$ cat src/rtl/elastic_pipe_ctrl_pkg.sv
// Shared helpers for the elastic pipeline controller and its output skid FIFO.
package elastic_pipe_ctrl_pkg;

    // Bits needed to encode values 0 .. value-1; never returns less than 1.
    function automatic int clog2(input int value);
        int result;
        int rem;
        result = 0;
        rem    = value - 1;
        while (rem > 0) begin
            result = result + 1;
            rem    = rem >> 1;
        end
        return (result < 1) ? 1 : result;
    endfunction

endpackage

$ cat src/rtl/out_skid_fifo.sv
// Two-entry output skid FIFO; its registered count is what the stage chain looks at,
// so downstream ready never reaches the upstream ready path.
module out_skid_fifo import elastic_pipe_ctrl_pkg::*; #(
    parameter int WIDTH = 32
) (
    input  logic             clk,
    input  logic             rst_n,
    input  logic             push,
    input  logic [WIDTH-1:0] push_data,
    input  logic             pop,
    output logic [WIDTH-1:0] head,
    output logic [1:0]       count
);

    logic [WIDTH-1:0] mem [2];
    logic             wr_ptr;
    logic             rd_ptr;
    logic             push_eff;
    logic             pop_eff;

    // A push into a full FIFO or a pop from an empty one is ignored.
    assign push_eff = push && (count != 2'd2);
    assign pop_eff  = pop  && (count != 2'd0);

    always_ff @(posedge clk or negedge rst_n) begin
        if (!rst_n) begin
            wr_ptr <= 1'b0;
            rd_ptr <= 1'b0;
            count  <= 2'd0;
        end else begin
            // NOTE: sequential state uses non-blocking assignments so every register samples pre-edge values.
            if (push_eff) wr_ptr <= ~wr_ptr;
            if (pop_eff)  rd_ptr <= ~rd_ptr;
            case ({push_eff, pop_eff})
                2'b10:   count <= count + 2'd1;
                2'b01:   count <= count - 2'd1;
                default: count <= count;
            endcase
        end
    end

    // NOTE: storage is not reset; entries are don't-care until count marks them valid.
    always_ff @(posedge clk) begin
        if (push_eff) mem[wr_ptr] <= push_data;
    end

    assign head = mem[rd_ptr];

endmodule

$ cat src/rtl/elastic_pipe_ctrl.sv
// Valid/ready elastic pipeline of DEPTH bubble-collapsing register stages feeding a
// 2-entry skid FIFO; stage enables are exported for lockstep side-band registers.
module elastic_pipe_ctrl import elastic_pipe_ctrl_pkg::*; #(
    parameter int WIDTH = 32,
    parameter int DEPTH = 4,
    parameter int CNT_W = clog2(DEPTH + 3)
) (
    input  logic             clk,
    input  logic             rst_n,
    input  logic             in_valid,
    output logic             in_ready,
    input  logic [WIDTH-1:0] in_data,
    output logic             out_valid,
    input  logic             out_ready,
    output logic [WIDTH-1:0] out_data,
    output logic [DEPTH-1:0] stage_en,
    output logic [CNT_W-1:0] occupancy
);

    logic             v_q    [DEPTH];
    logic [WIDTH-1:0] data_q [DEPTH];
    logic [DEPTH-1:0] v;
    logic [DEPTH-1:0] stage_en_w;
    logic [1:0]       fifo_cnt;
    logic             push_ok;
    logic             fifo_push;
    logic             fifo_pop;
    logic             accept;
    logic [CNT_W-1:0] occ_q;

    // Only the registered FIFO count gates the chain, never out_ready.
    assign push_ok = (fifo_cnt <= 2'd1);

    // A stage may load when it is empty or everything below it moves this cycle.
    always_comb begin
        logic en_acc;
        // NOTE: combinational logic uses blocking assignments with a default first, so no latch is inferred.
        en_acc     = push_ok;
        stage_en_w = '0;
        v          = '0;
        for (int i = DEPTH - 1; i >= 0; i--) begin
            v[i]          = v_q[i];
            en_acc        = en_acc | ~v_q[i];
            stage_en_w[i] = en_acc;
        end
    end

    assign stage_en = stage_en_w;
    assign in_ready = stage_en_w[0];

    for (genvar i = 0; i < DEPTH; i++) begin : g_stage
        logic             src_valid;
        logic [WIDTH-1:0] src_data;

        if (i == 0) begin : g_first
            assign src_valid = in_valid;
            assign src_data  = in_data;
        end else begin : g_next
            assign src_valid = v_q[i-1];
            assign src_data  = data_q[i-1];
        end

        always_ff @(posedge clk or negedge rst_n) begin
            if (!rst_n) begin
                v_q[i] <= 1'b0;
            end else if (stage_en_w[i]) begin
                v_q[i] <= src_valid;
            end
        end

        always_ff @(posedge clk) begin
            if (stage_en_w[i] && src_valid) data_q[i] <= src_data;
        end
    end

    assign fifo_push = v[DEPTH-1] && push_ok;
    assign fifo_pop  = out_valid && out_ready;
    assign accept    = in_valid && in_ready;

    out_skid_fifo #(
        .WIDTH (WIDTH)
    ) u_out_fifo (
        .clk       (clk),
        .rst_n     (rst_n),
        .push      (fifo_push),
        .push_data (data_q[DEPTH-1]),
        .pop       (fifo_pop),
        .head      (out_data),
        .count     (fifo_cnt)
    );

    assign out_valid = (fifo_cnt != 2'd0);

    // Tracking accepts minus pops keeps occ_q equal to popcount(v) + fifo_cnt every cycle.
    always_ff @(posedge clk or negedge rst_n) begin
        if (!rst_n) begin
            occ_q <= '0;
        end else begin
            occ_q <= occ_q + CNT_W'(accept) - CNT_W'(fifo_pop);
        end
    end

    assign occupancy = occ_q;

endmodule
$ cat config.mk
export PLATFORM = ihp-sg13g2
export DESIGN_NAME = elastic_pipe_ctrl
export DESIGN_NICKNAME = d
export VERILOG_FILES = /design/src/rtl/elastic_pipe_ctrl_pkg.sv /design/src/rtl/out_skid_fifo.sv /design/src/rtl/elastic_pipe_ctrl.sv
export SDC_FILE = /design/constraint.sdc
export NUM_CORES = 1
export LEC_CHECK = 0
export ABC_AREA = 1
export BUFFER_PORTS_ARGS = -buffer_cell sg13g2_buf_1
export CAP_MARGIN = 20
export CORE_ASPECT_RATIO = 0.7
export CORE_MARGIN = 25
export CORE_UTILIZATION = 55
export CTS_BUF_LIST = sg13g2_buf_8
export DETAILED_ROUTE_END_ITERATION = 10
export GPL_TIMING_DRIVEN = 0
export PLACE_DENSITY = 0.86
export SETUP_SLACK_MARGIN = 0.05
export SLEW_MARGIN = 15
export SYNTH_ARGS = -nofsm -noshare
export SYNTH_HDL_FRONTEND = slang
export SYNTH_SLANG_ARGS = --single-unit
$ cat constraint.sdc
create_clock -name clk -period 1.46 [get_ports clk]
set_input_delay 0.292 -clock clk [delete_from_list [all_inputs] [get_ports clk]]
set_output_delay 0.292 -clock clk [all_outputs]
set_load 0.005 [all_outputs]
### After elaboration in Yosys (flattened, before gate mapping)

Memories as Yosys holds them, arrays and structs flattened.
Index checks and enable logic that the tools add are counted.

* bits in registers: 11
* latch bits: 0
* bits in writable memories: 192
* bits in read-only memories: 0
* bits of input ports: 36
* output and inout port bits: 41
* memories: 2

Memory list
* data_q: depth 4, width 32, read ports 4, clocked after Yosys merged registers in 0, wr ports 4, line elastic_pipe_ctrl.sv:21 `logic [WIDTH-1:0] data_q [DEPTH];`
* u_out_fifo.mem: depth 2, width 32, read ports 1, clocked after Yosys merged registers in 0, wr ports 1, line out_skid_fifo.sv:15 `logic [WIDTH-1:0] mem [2];`

* add/subtract/negate cells: 4
* multipliers: 0
* divide/modulo/power cells: 0
* $lt $le $gt $ge: 1
* eq/ne operators: 3
* shift operators: 0
* multiplexer cells: 11
* bitwise operators: 10
* reductions and logical operators: 10

Operator list (number)
* $mux 1: 10
* $logic_and 1x1->1: 8
* $not 1->1: 6
* $or 1x1->1: 4
* $pmux 2 s2: 1
* $reduce_bool 2->1: 2
* $add 3x1->3: 1
* $sub 3x1->3: 1
* $add 2x1->2 const B: 1
* $eq 2x1->1 const B: 1
* $eq 2x2->1 const B: 1
* $le 2x1->1 const B: 1
* $ne 2x2->1 const B: 1
* $sub 2x1->2 const B: 1

### Longest topological paths before layout

Gate-level depths: netlist of run 1.

* word-level depth: 8
* depth in mapped cells: 11
* mapped depth without buffers: 10

### Cells and area by module

Synthesis of run 1 repeated with hierarchy kept, for this count alone.

* cells, all modules: 797
* area, all modules: 15525.8 um^2

Modules (own cells, without submodules)
* elastic_pipe_ctrl: instances 1, cells each 457, area an instance 9554.6 um^2
* out_skid_fifo: instances 1, cells each 340, area an instance 5971.2 um^2

### Worst setup path before layout of run 1

No wires, ideal clock.

* kind: register -> register
* start point: register v_q, in the netlist v[3]
* end point: register occ_q[2], in the netlist occupancy[2]
* arrival time: 1.011 ns
* setup slack: 0.331 ns
* stages on the path, launching flop included: 12
* buffers on the path: 1
* clock period less this slack: 1.129 ns
* cell sequence: dfrbpq_1 -> nand2_2 -> nor2b_2 -> nand3_1 -> nand2_2 -> buf_8 -> nand2_2 -> xnor2_1 -> nand2_2 -> nand2_1 -> nand2_1 -> nand2_1

* word-level cells in the longest chain between the ends: 8

Ends and longest elaborated chain
* from (decl): line elastic_pipe_ctrl.sv:20 `logic v_q [DEPTH];`
* from (signal, indexed assignment): line elastic_pipe_ctrl.sv:67 `v_q[i] <= src_valid;`
* $not 1->1: line elastic_pipe_ctrl.sv:43 `en_acc = en_acc | ~v_q[i];`
* $or 1x1->1: line elastic_pipe_ctrl.sv:43
* named net stage_en[3]: line elastic_pipe_ctrl.sv:16 `output logic [DEPTH-1:0] stage_en,`
* $or 1x1->1 (3 in series): line elastic_pipe_ctrl.sv:43
* named net in_ready: line elastic_pipe_ctrl.sv:11 `output logic in_ready,`
* $logic_and 1x1->1: line elastic_pipe_ctrl.sv:78 `assign accept = in_valid && in_ready;`
* $add 3x1->3: line elastic_pipe_ctrl.sv:99 `occ_q <= occ_q + CNT_W'(accept) - CNT_W'(fifo_pop);`
* $sub 3x1->3: line elastic_pipe_ctrl.sv:99
* to (signal assigned): line elastic_pipe_ctrl.sv:99
* to (decl): line elastic_pipe_ctrl.sv:29 `logic [CNT_W-1:0] occ_q;`

The timed path passes the listed nets, and every way through them passes these cells.
A chain may end at the register's enable or synchronous reset.

### Worst setup path after layout of run 1

* start point: register u_out_fifo.count[1]
* end point: output stage_en[0]

* word-level cells in the longest chain between the ends: 5

Ends and longest elaborated chain
* from (decl): line out_skid_fifo.sv:12 `output logic [1:0] count`
* from (signal assigned): line out_skid_fifo.sv:35 `2'b10: count <= count + 2'd1;`
* from (signal assigned): line out_skid_fifo.sv:36 `2'b01: count <= count - 2'd1;`
* from (signal assigned): line out_skid_fifo.sv:37 `default: count <= count;`
* $le 2x1->1: line elastic_pipe_ctrl.sv:32 `assign push_ok = (fifo_cnt <= 2'd1);`
* $or 1x1->1 (4 in series): line elastic_pipe_ctrl.sv:43
* to (decl): line elastic_pipe_ctrl.sv:16

No other way between the ends.

==> results of run 1 <==
sequential cells by signal (all words and copies together) (netlist names):
signal / cells
u_out_fifo.wr_ptr: 1
u_out_fifo.rd_ptr: 1
data_q: 128
v: 1
occupancy: 3
g_stage.src_valid: 3
u_out_fifo.mem: 64
u_out_fifo.count: 2
cell usage after synthesis:
cell / number / share of area, %
nor2b_2: 1 / 0.086
a21oi_2: 1 / 0.098
xor2_1: 1 / 0.098
tiehi: 1 / 0.049
a21o_1: 1 / 0.086
dfrbpq_1: 203 / 67
mux2_1: 65 / 8.0
buf_2: 4 / 0.24
xnor2_1: 6 / 0.59
nand2_1: 111 / 5.4
nor2b_1: 2 / 0.12
nand2_2: 4 / 0.29
buf_8: 1 / 0.16
o21ai_1: 96 / 5.9
nand2b_1: 1 / 0.061
buf_1: 39 / 1.9
nor2_1: 64 / 3.1
a21oi_1: 64 / 3.9
nand3_1: 4 / 0.24
inv_1: 71 / 2.6
worst min-delay path, cell delays in order:
cell     delay (ns)
buf_1          0.05
nor2_1         0.03
a21oi_1        0.04
area by class of cell:
| type | instances | area (um2) |
|---|---|---|
| Sequential cell | 203 | 9950 |
| Fill cell | 1124 | 7910 |
| Multi-Input combinational cell | 421 | 4150 |
| Tie cell | 192 | 1390 |
| Timing Repair Buffer | 122 | 922 |
| Clock buffer | 33 | 778 |
| Inverter | 71 | 386 |
| Buffer | 43 | 341 |
| Clock inverter | 1 | 10.9 |
per-layer routing:
metal | track usage [%] | share of wire, % | vias up
Metal1 | - | - | 3079
Metal2 | 16.2 | 52 | 2283
Metal3 | 11.7 | 46 | 53
Metal4 | 0 | 1.6 | 0
Metal5 | 0 | 0 | -
what timing repair did:
action / CTS / global route
setup endpoints to repair: 48 / 85
pin swaps: 2 / 2
resized for setup: 10 / 11
setup buffers: 3 / 1
cloned: 0 / 0
cell families (layout without fill, tap and decap cells):
kind of cell	after synthesis	count (layout)	share of synthesized area [%]
AOI/OAI and AO/OA	162	162	9.97
and+or+nand+nor	187	187	9.37
other	1	192	0.0489
xor gates and xnor gates	7	7	0.685
muxes	65	65	7.95
buffers and inverters	115	270	4.92
DFF	203	203	67.1
report_power, final:
part	internal (mW)	switching (mW)	total (mW)
combinational	1.92	2.64	4.57
sequential	10.8	0.666	11.5
clock	1.67	1.30	2.97
total	14.4	4.61	19.0
path summary, 6_finish.rpt:
path                                                 start                          endpoint  depth (start not counted)
hold / removal                                  in_data[0]            data_q[0][0]$_DFFE_PP_                          3
hold reg to reg                     data_q[2][8]$_DFFE_PP_            data_q[2][8]$_DFFE_PP_                          2
min in group asynchronous                            rst_n     u_out_fifo.rd_ptr$_DFFE_PN0P_                          1
setup / recovery           u_out_fifo.count[1]$_DFFE_PN0P_                       stage_en[0]                          6
setup reg to reg           u_out_fifo.count[1]$_DFFE_PN0P_            data_q[0][9]$_DFFE_PP_                          8
max in group asynchronous                            rst_n  g_stage[3].src_valid$_DFFE_PN0P_                          2
through the flow:
step / total power, mW / hold slack (ns) / cell area (um2) / util, %
2_1_floorplan: 14.3 / 0.268 / 16200 / -
3_3_place_gp: 15.6 / 0.278 / 16800 / 64.9
3_5_place_dp: 16.1 / 0.281 / 17100 / 66.1
4_1_cts: 19.1 / 0.197 / 17900 / 69.3
5_1_grt: 20.1 / 0.186 / 17900 / 69.4
6_report: 19.0 / 0.212 / 17900 / 69.4
layout by cell type (no fill, tap or decap), drive strengths merged:
master,count
o21ai,96
a21o,1
nand3,4
inv,72
mux2,65
tiehi,192
xor2,1
buf,198
xnor2,6
a21oi,65
nor2,64
dfrbpq,203
nor2b,3
nand2,115
nand2b,1
==> results.toml, run 1 <==
[outcome]
status = "finished, final reports clean"

[clocking]
root_buffer = "buf_8"
cts_made_buffers = 31
htree_levels = 2
postCtsHoldBufs = 0
clock-sinks = 203
path_clk_slew_ns = 0.03
clk_latency_ns = 0.26
clockBufferDepth = 3
cts_tree = "done"

[sta]
slew_headroom_pct = 89.2
setup_violations = 0
max_clock_freq_mhz = 746
skew_ns = 0.00741
finalCritPeriodShare_pct = 91.8
fin_ws_ns = 0.120
rsz0062_at_grt = "true"
finalHoldViolations = 0
drv_slew = 0
setup_tns_ns = 0
tightest_slew_ns = 0.271
period_needed_ns = 1.34
fanout_violations = 0

[grt]
grt_pass1_vias = 5978
grtUsageTotal_pct = 6.89
grt_max_degree = 9
overflow = 0
grt_pass1_wl_um = 38300
antenna_found_initial = 0

[route]
wl_metal2_um = 12600
vias = 5415
metal4_length_um = 393
route.detailed.wl_per_inst_um = 22.1
drt_pre_antenna_iters = 4
drc = 0
vias_per_cell = 4.99
routed-wl-metal3_um = 11000
first_iter_violations = 216
wirelength_um = 24000
ant_nets = 0

[die]
core_area_mm2 = 0.0258
fp.dieW_um = 246
start_util_pct = 57.4
n_tap_cell = 0
core.rowCount = 35
die-area_mm2 = 0.0461
die_h_um = 187
ios = 77

[finish]
syn2layout_area_growth_pct = 20.9
fin_cells = 1086
diodes = 0
drive_above_1_share_pct = 5.80
final_nets = 1121

[critical_path]
worstPathArrival_ns = 1.05
cpMaxStageDelayCell = "dfrbpq_2"
cp.required_ns = 1.17
end_kind = "output port"
reg2reg_slack_ns = 0.16
cp_top_family = "simple AND/OR/NAND/NOR gates"
critPathMaxFanout = 3
cp_num_buf_inv = 3
crit_type = "reg -> out"
cpMostUsedCell = "buf_2"
cp_cell_sequence = "nand2_2, nor2b_2, nand3_1, buf_2, buf_1, buf_2"
critPathMaxStageDelay_ns = 0.20
crit_path_start_kind = "flip-flop"

[synthesis]
synth_warnings = 1
synth_seq_cells = 203
syn_area_mm2 = 0.0148
synth-seq-area-share_pct = 67.1
yosysUniqueCellTypes = 20
synthCells = 740
syn_avg_cell_area_um2 = 20.0

[place]
io_buffer_count = 76
placed_cells = 1049
dpl.hpwl_um = 18800
pre_cts_ws_ns = -0.0256
globalplace.congestion = 0.480

[pwr]
leakage_nw = 612
vdd_ir_drop_max_mv = 12.0
p_per_area_mw_per_mm2 = 1060

[run]
drv_cap = 0

[hold_path]
min_path_type = "in -> reg"
Power figures use the tool's default switching activity.
==> run 2: changes to the inputs <==
CORE_MARGIN = default   (was 25)
==> results.toml, run 2 (same netlist as run 1, synthesis figures left out) <==
[outcome]
status = "finished, final reports clean"

[grt]
gr-usage-metal4_pct = 0
gr-usage-metal3_pct = 13.0
grt_pass1_wl_um = 37200
grt-busiest-layer = "Metal2"
grtUsagemetal2_pct = 19.2
grt_max_degree = 9
overflow = 0
grtUsageTotal_pct = 7.86
grt_pass1_vias = 5918
antenna_found_initial = 0

[die]
n_tap_cell = 0
core.rowCount = 35
core_area_mm2 = 0.0259
fp.dieW_um = 231
start_util_pct = 57.2
die-area_mm2 = 0.0399
ios = 77
die_h_um = 172

[sta]
period_needed_ns = 1.32
slew_headroom_pct = 90.6
fin_ws_ns = 0.135
fanout_violations = 0
max_clock_freq_mhz = 755
setup_violations = 0
finalHoldViolations = 0
skew_ns = 0.00706
holdWs_ns = 0.218
finalCritPeriodShare_pct = 90.8
rsz0062_at_grt = "false"
tightest_slew_ns = 0.236
drv_slew = 0

[critical_path]
cp.required_ns = 1.17
crit_path_start_kind = "flip-flop"
reg2reg_slack_ns = 0.15
end_kind = "output port"
cpMostUsedCell = "buf_1"
worstPathArrival_ns = 1.03
startpoint = "v[3]$_DFFE_PN0P_"
critPathMaxStageDelay_ns = 0.20
cp_cell_sequence = "nand2_2, nor2b_2, nand3_1, buf_2, buf_1, buf_1"
critPathMaxFanout = 4
rr_startpoint = "v[3]$_DFFE_PN0P_"
cpMaxStageDelayCell = "dfrbpq_1"
crit_type = "reg -> out"

[route]
drt_pre_antenna_iters = 4
ant_nets = 0
vias_per_cell = 5.00
metal4_length_um = 425
wirelength_um = 23100
vias = 5423
drc = 0
first_iter_violations = 200
routed-wl-metal3_um = 10500
wl_metal2_um = 12200
route.detailed.wl_per_inst_um = 21.3

[finish]
syn2layout_area_growth_pct = 20.9
largest-register = "data_q"
diodes = 0
n_fill_cell = 1150
layout_commonest_cell = "dfrbpq_1"
reg_top3 = "data_q (128), u_out_fifo.mem (64)"
final_nets = 1120
largest_register_ffs = 128
final_cell_mix = "201 x dfrbpq_1, 192 x tiehi, 141 x buf_1"
drive_above_1_share_pct = 6.08

[place]
dpl.hpwl_um = 18200
pre_cts_ws_ns = -0.0211
globalplace.congestion = 0.482
io_buffer_count = 76

[clocking]
cts_made_buffers = 31
clockBufferDepth = 3
htree_levels = 2
path_clk_slew_ns = 0.03
clock-sinks = 203
cts_tree = "done"
clk_latency_ns = 0.26
root_buffer = "buf_8"

[run]
drv_cap = 0

[pwr]
leakage_nw = 609
p_per_area_mw_per_mm2 = 1060
vdd_ir_drop_max_mv = 13.3

[hold_path]
min_path_type = "in -> reg"
min-delay-start = "in_data[0]"
run 2: per-layer routing:
metal | vias up | share of wire (%)
Metal3 | 61 | 45
Metal4 | 0 | 1.8
Metal5 | - | 0
Metal1 | 3060 | -
Metal2 | 2302 | 53
run 2: cell type report:
class | instances | area [um2] | share of cell area, %
clock inverter | 1 | 10.9 | 0.0607
timing repair buffer | 121 | 922 | 5.14
tie | 192 | 1390 | 7.77
sequential | 203 | 9950 | 55.5
multi-input combinational | 421 | 4150 | 23.2
buffer | 43 | 341 | 1.90
inverter | 71 | 386 | 2.16
clock buffer | 33 | 778 | 4.34
run 2: power by group:
group	total (mW)	internal [mW]	switching, mW
Sequential	11.5	10.8	0.659
Combinational	4.56	1.93	2.64
Clock	2.94	1.67	1.27
Total	19.0	14.4	4.56
run 2: worst max-delay path, delay by kind of cell, from the launching register on:
kind	cells	cell delay (ns)
buffers and inverters	3	0.25
AND/OR/NAND/NOR	3	0.32
flip-flops	1	0.20
run 2: worst paths after layout:
| path | endpoint | cells after the start |
|---|---|---|
| hold reg to reg | u_out_fifo.mem[0][1]$_DFFE_PP_ | 2 |
| setup reg to reg | occupancy[2]$_DFF_PN0_ | 12 |
| min in group asynchronous | u_out_fifo.rd_ptr$_DFFE_PN0P_ | 1 |
| setup / recovery | stage_en[0] | 6 |
| hold / removal | data_q[0][0]$_DFFE_PP_ | 3 |
| max in group asynchronous | occupancy[2]$_DFF_PN0_ | 2 |
run 2: metrics by stage:
stage / total power, mW / cell area [um2] / utilization [%] / std cells / setup TNS (ns)
final: 19.0 / 17900 / 69.2 / 1085 / 0
after floorplan: 14.3 / 16200 / - / 931 / 0
after detailed placement: 16.1 / 17100 / 65.9 / 1049 / -0.0484
after global placement: 15.5 / 16800 / 64.7 / 1007 / 0
after CTS: 19.1 / 17900 / 69.1 / 1084 / 0
after global routing: 20.1 / 17900 / 69.2 / 1085 / 0
run 2: repair_timing:
item | in CTS | in global routing
pin swaps | 1 | 2
hold endpoints to repair | 0 | 0
hold buffers | 0 | 0
setup buffers | 2 | 1
setup endpoints to repair | 46 | 113
gates resized for setup | 9 | 14
==> run 3: changes to the inputs <==
SYNTH_HIERARCHICAL = 1   (was default)
==> results.toml, run 3 <==
[synthesis]
synth_top_area_cell = "dfrbpq_1"
synthCells = 797
synth-seq-area-share_pct = 64.1
synthTopCellsByCount = "203 x dfrbpq_1, 190 x nand2_1, 70 x mux2_1, 70 x nand3_1, 52 x inv_1"
synth_seq_cells = 203
yosysUniqueCellTypes = 22
synth_area_leaders = "dfrbpq_1 64%, nand2_1 8.9%, mux2_1 8.2%"
synth_warnings = 4
yosys.area.top_type_share_pct = 64.1
syn_avg_cell_area_um2 = 19.5
syn_area_mm2 = 0.0155
ys.flop_type = "dfrbpq_1"
synth.most_common_cell = "dfrbpq_1"

[finish]
final_cell_mix = "202 x dfrbpq_1, 192 x tiehi, 190 x nand2_1"
diodes = 0
reg_top3 = "data_q (128), u_out_fifo/mem (64)"
drive_above_1_share_pct = 9.09
fin_util_pct = 69.2
largest-register = "data_q"
fin_cells = 1155
largest_register_ffs = 128
syn2layout_area_growth_pct = 21.5
final_nets = 1190
layout_commonest_cell = "dfrbpq_1"
fin_area_mm2 = 0.0189
n_fill_cell = 1247

[die]
die-area_mm2 = 0.0414
n_tap_cell = 0
start_util_pct = 57.0
core.rowCount = 36
core_area_mm2 = 0.0272
fp.dieW_um = 236
ios = 77
die_h_um = 176

[clocking]
clock-sinks = 203
cts_tree = "done"
root_buffer = "buf_8"
cts_made_buffers = 31
htree_levels = 2
clockBufferDepth = 3
clk_latency_ns = 0.26
path_clk_slew_ns = 0.03

[sta]
finalHoldViolations = 0
slew_headroom_pct = 88.7
max_clock_freq_mhz = 720
fanout_violations = 0
finalCritPeriodShare_pct = 95.1
setup_violations = 0
rsz0062_at_grt = "true"
skew_ns = 0.00793
drv_slew = 0
period_needed_ns = 1.39
tightest_slew_ns = 0.283

[route]
drt_pre_antenna_iters = 4
drc = 0
wl_metal2_um = 13900
ant_nets = 0
vias_per_cell = 5.17
first_iter_violations = 283
routed.top_layer = "Metal4"
route.detailed.wl_per_inst_um = 22.9
metal4_length_um = 432
vias = 5968
routed-wl-metal3_um = 12100
wirelength_um = 26500

[place]
io_buffer_count = 76
dpl_cell_area_mm2 = 0.0178
globalplace.congestion = 0.527
placed_cells = 1111
dpl.hpwl_um = 20700

[outcome]
status = "finished, final reports clean"

[grt]
grt_max_degree = 9
grt_pass1_vias = 6331
overflow = 0
antenna_found_initial = 0
grtUsageTotal_pct = 8.49
grt_pass1_wl_um = 41800

[pwr]
p_per_area_mw_per_mm2 = 1030
leakage_nw = 642
vdd_ir_drop_max_mv = 16.7

[critical_path]
cp.required_ns = 1.17
end_kind = "output port"
crit_path_start_kind = "flip-flop"
critPathMaxFanout = 6
worstPathArrival_ns = 1.10
crit_type = "reg -> out"

[run]
drv_cap = 0

[hold_path]
min_path_type = "in -> reg"
-- run 3: path summary, 6_finish.rpt --
| path | from | cells past startpoint | endpoint | slack, ns |
|---|---|---|---|---|
| max in group asynchronous | rst_n | 2 | g_stage[3].src_valid$_DFFE_PN0P_ | 0.77 |
| setup / recovery | u_out_fifo/count[1]$_DFFE_PN0P_ | 7 | stage_en[0] | 0.07 |
| setup reg to reg | u_out_fifo/count[1]$_DFFE_PN0P_ | 12 | data_q[2][18]$_DFFE_PP_ | 0.09 |
| min in group asynchronous | rst_n | 1 | u_out_fifo/wr_ptr$_DFFE_PN0P_ | 0.33 |
| hold / removal | in_data[2] | 3 | data_q[0][2]$_DFFE_PP_ | 0.21 |
| hold reg to reg | u_out_fifo/mem[1][24]$_DFFE_PP_ | 2 | u_out_fifo/mem[1][24]$_DFFE_PP_ | 0.29 |
-- run 3: area by class of cell --
| class | count | area (um2) | area share [%] |
|---|---|---|---|
| tie cells | 192 | 1390 | 7.39 |
| clock buffers | 33 | 778 | 4.13 |
| flip-flops and latches | 203 | 9950 | 52.7 |
| inverters | 54 | 298 | 1.58 |
| plain buffers | 49 | 599 | 3.18 |
| multi-input cells | 489 | 4700 | 24.9 |
| repair buffers | 134 | 1140 | 6.02 |
| clock inverters | 1 | 10.9 | 0.0577 |
-- run 3: logic make-up after synthesis --
kind of cell	Yosys count	share of synthesized area, %
DFF	203	64.1
muxes	70	8.18
and+or+nand+nor	320	16.1
xor gates and xnor gates	4	0.374
AOI/OAI and AO/OA	95	5.62
buffers and inverters	103	5.61
other	2	0.0935
-- run 3: per-layer routing --
metal | global-route usage, % | up-vias
Metal1 | - | 3277
Metal2 | 20.3 | 2590
Metal3 | 14.2 | 101
Metal4 | 0 | 0
Metal5 | 0 | -
-- run 3: what timing repair did --
item / in CTS / in global routing
gates resized for setup: 25 / 24
endpoints found under the setup margin: 161 / 138
gates cloned: 0 / 0
hold buffers: 0 / 0
setup buffers: 4 / 6
pin swaps: 1 / 1
-- run 3: critical path: stages, from the launching register on --
cell and delay (ns):
dfrbpq_2 0.20, buf_8 0.08, nand2_2 0.06, nor2b_2 0.10
nand3_1 0.13, buf_2 0.13, buf_1 0.07, buf_1 0.07
-- run 3: per-stage QoR --
stage / hold slack, ns / TNS (ns) / power (mW) / worst slack, ns
3_3_place_gp: 0.275 / 0 / 15.7 / 0.160
4_1_cts: 0.194 / 0 / 19.3 / 0.0348
6_report: 0.208 / 0 / 19.4 / 0.0717
2_1_floorplan: 0.265 / 0 / 14.4 / 0.300
3_5_place_dp: 0.276 / -14.80 / 16.3 / -0.437
5_1_grt: 0.187 / -0.00385 / 20.4 / -0.00385
-- run 3: report_power, final --
group	total (mW)	internal, mW	switching [mW]
Clock	2.98	1.67	1.31
Combinational	5.05	2.40	2.65
Sequential	11.3	10.5	0.797
Total	19.4	14.6	4.75
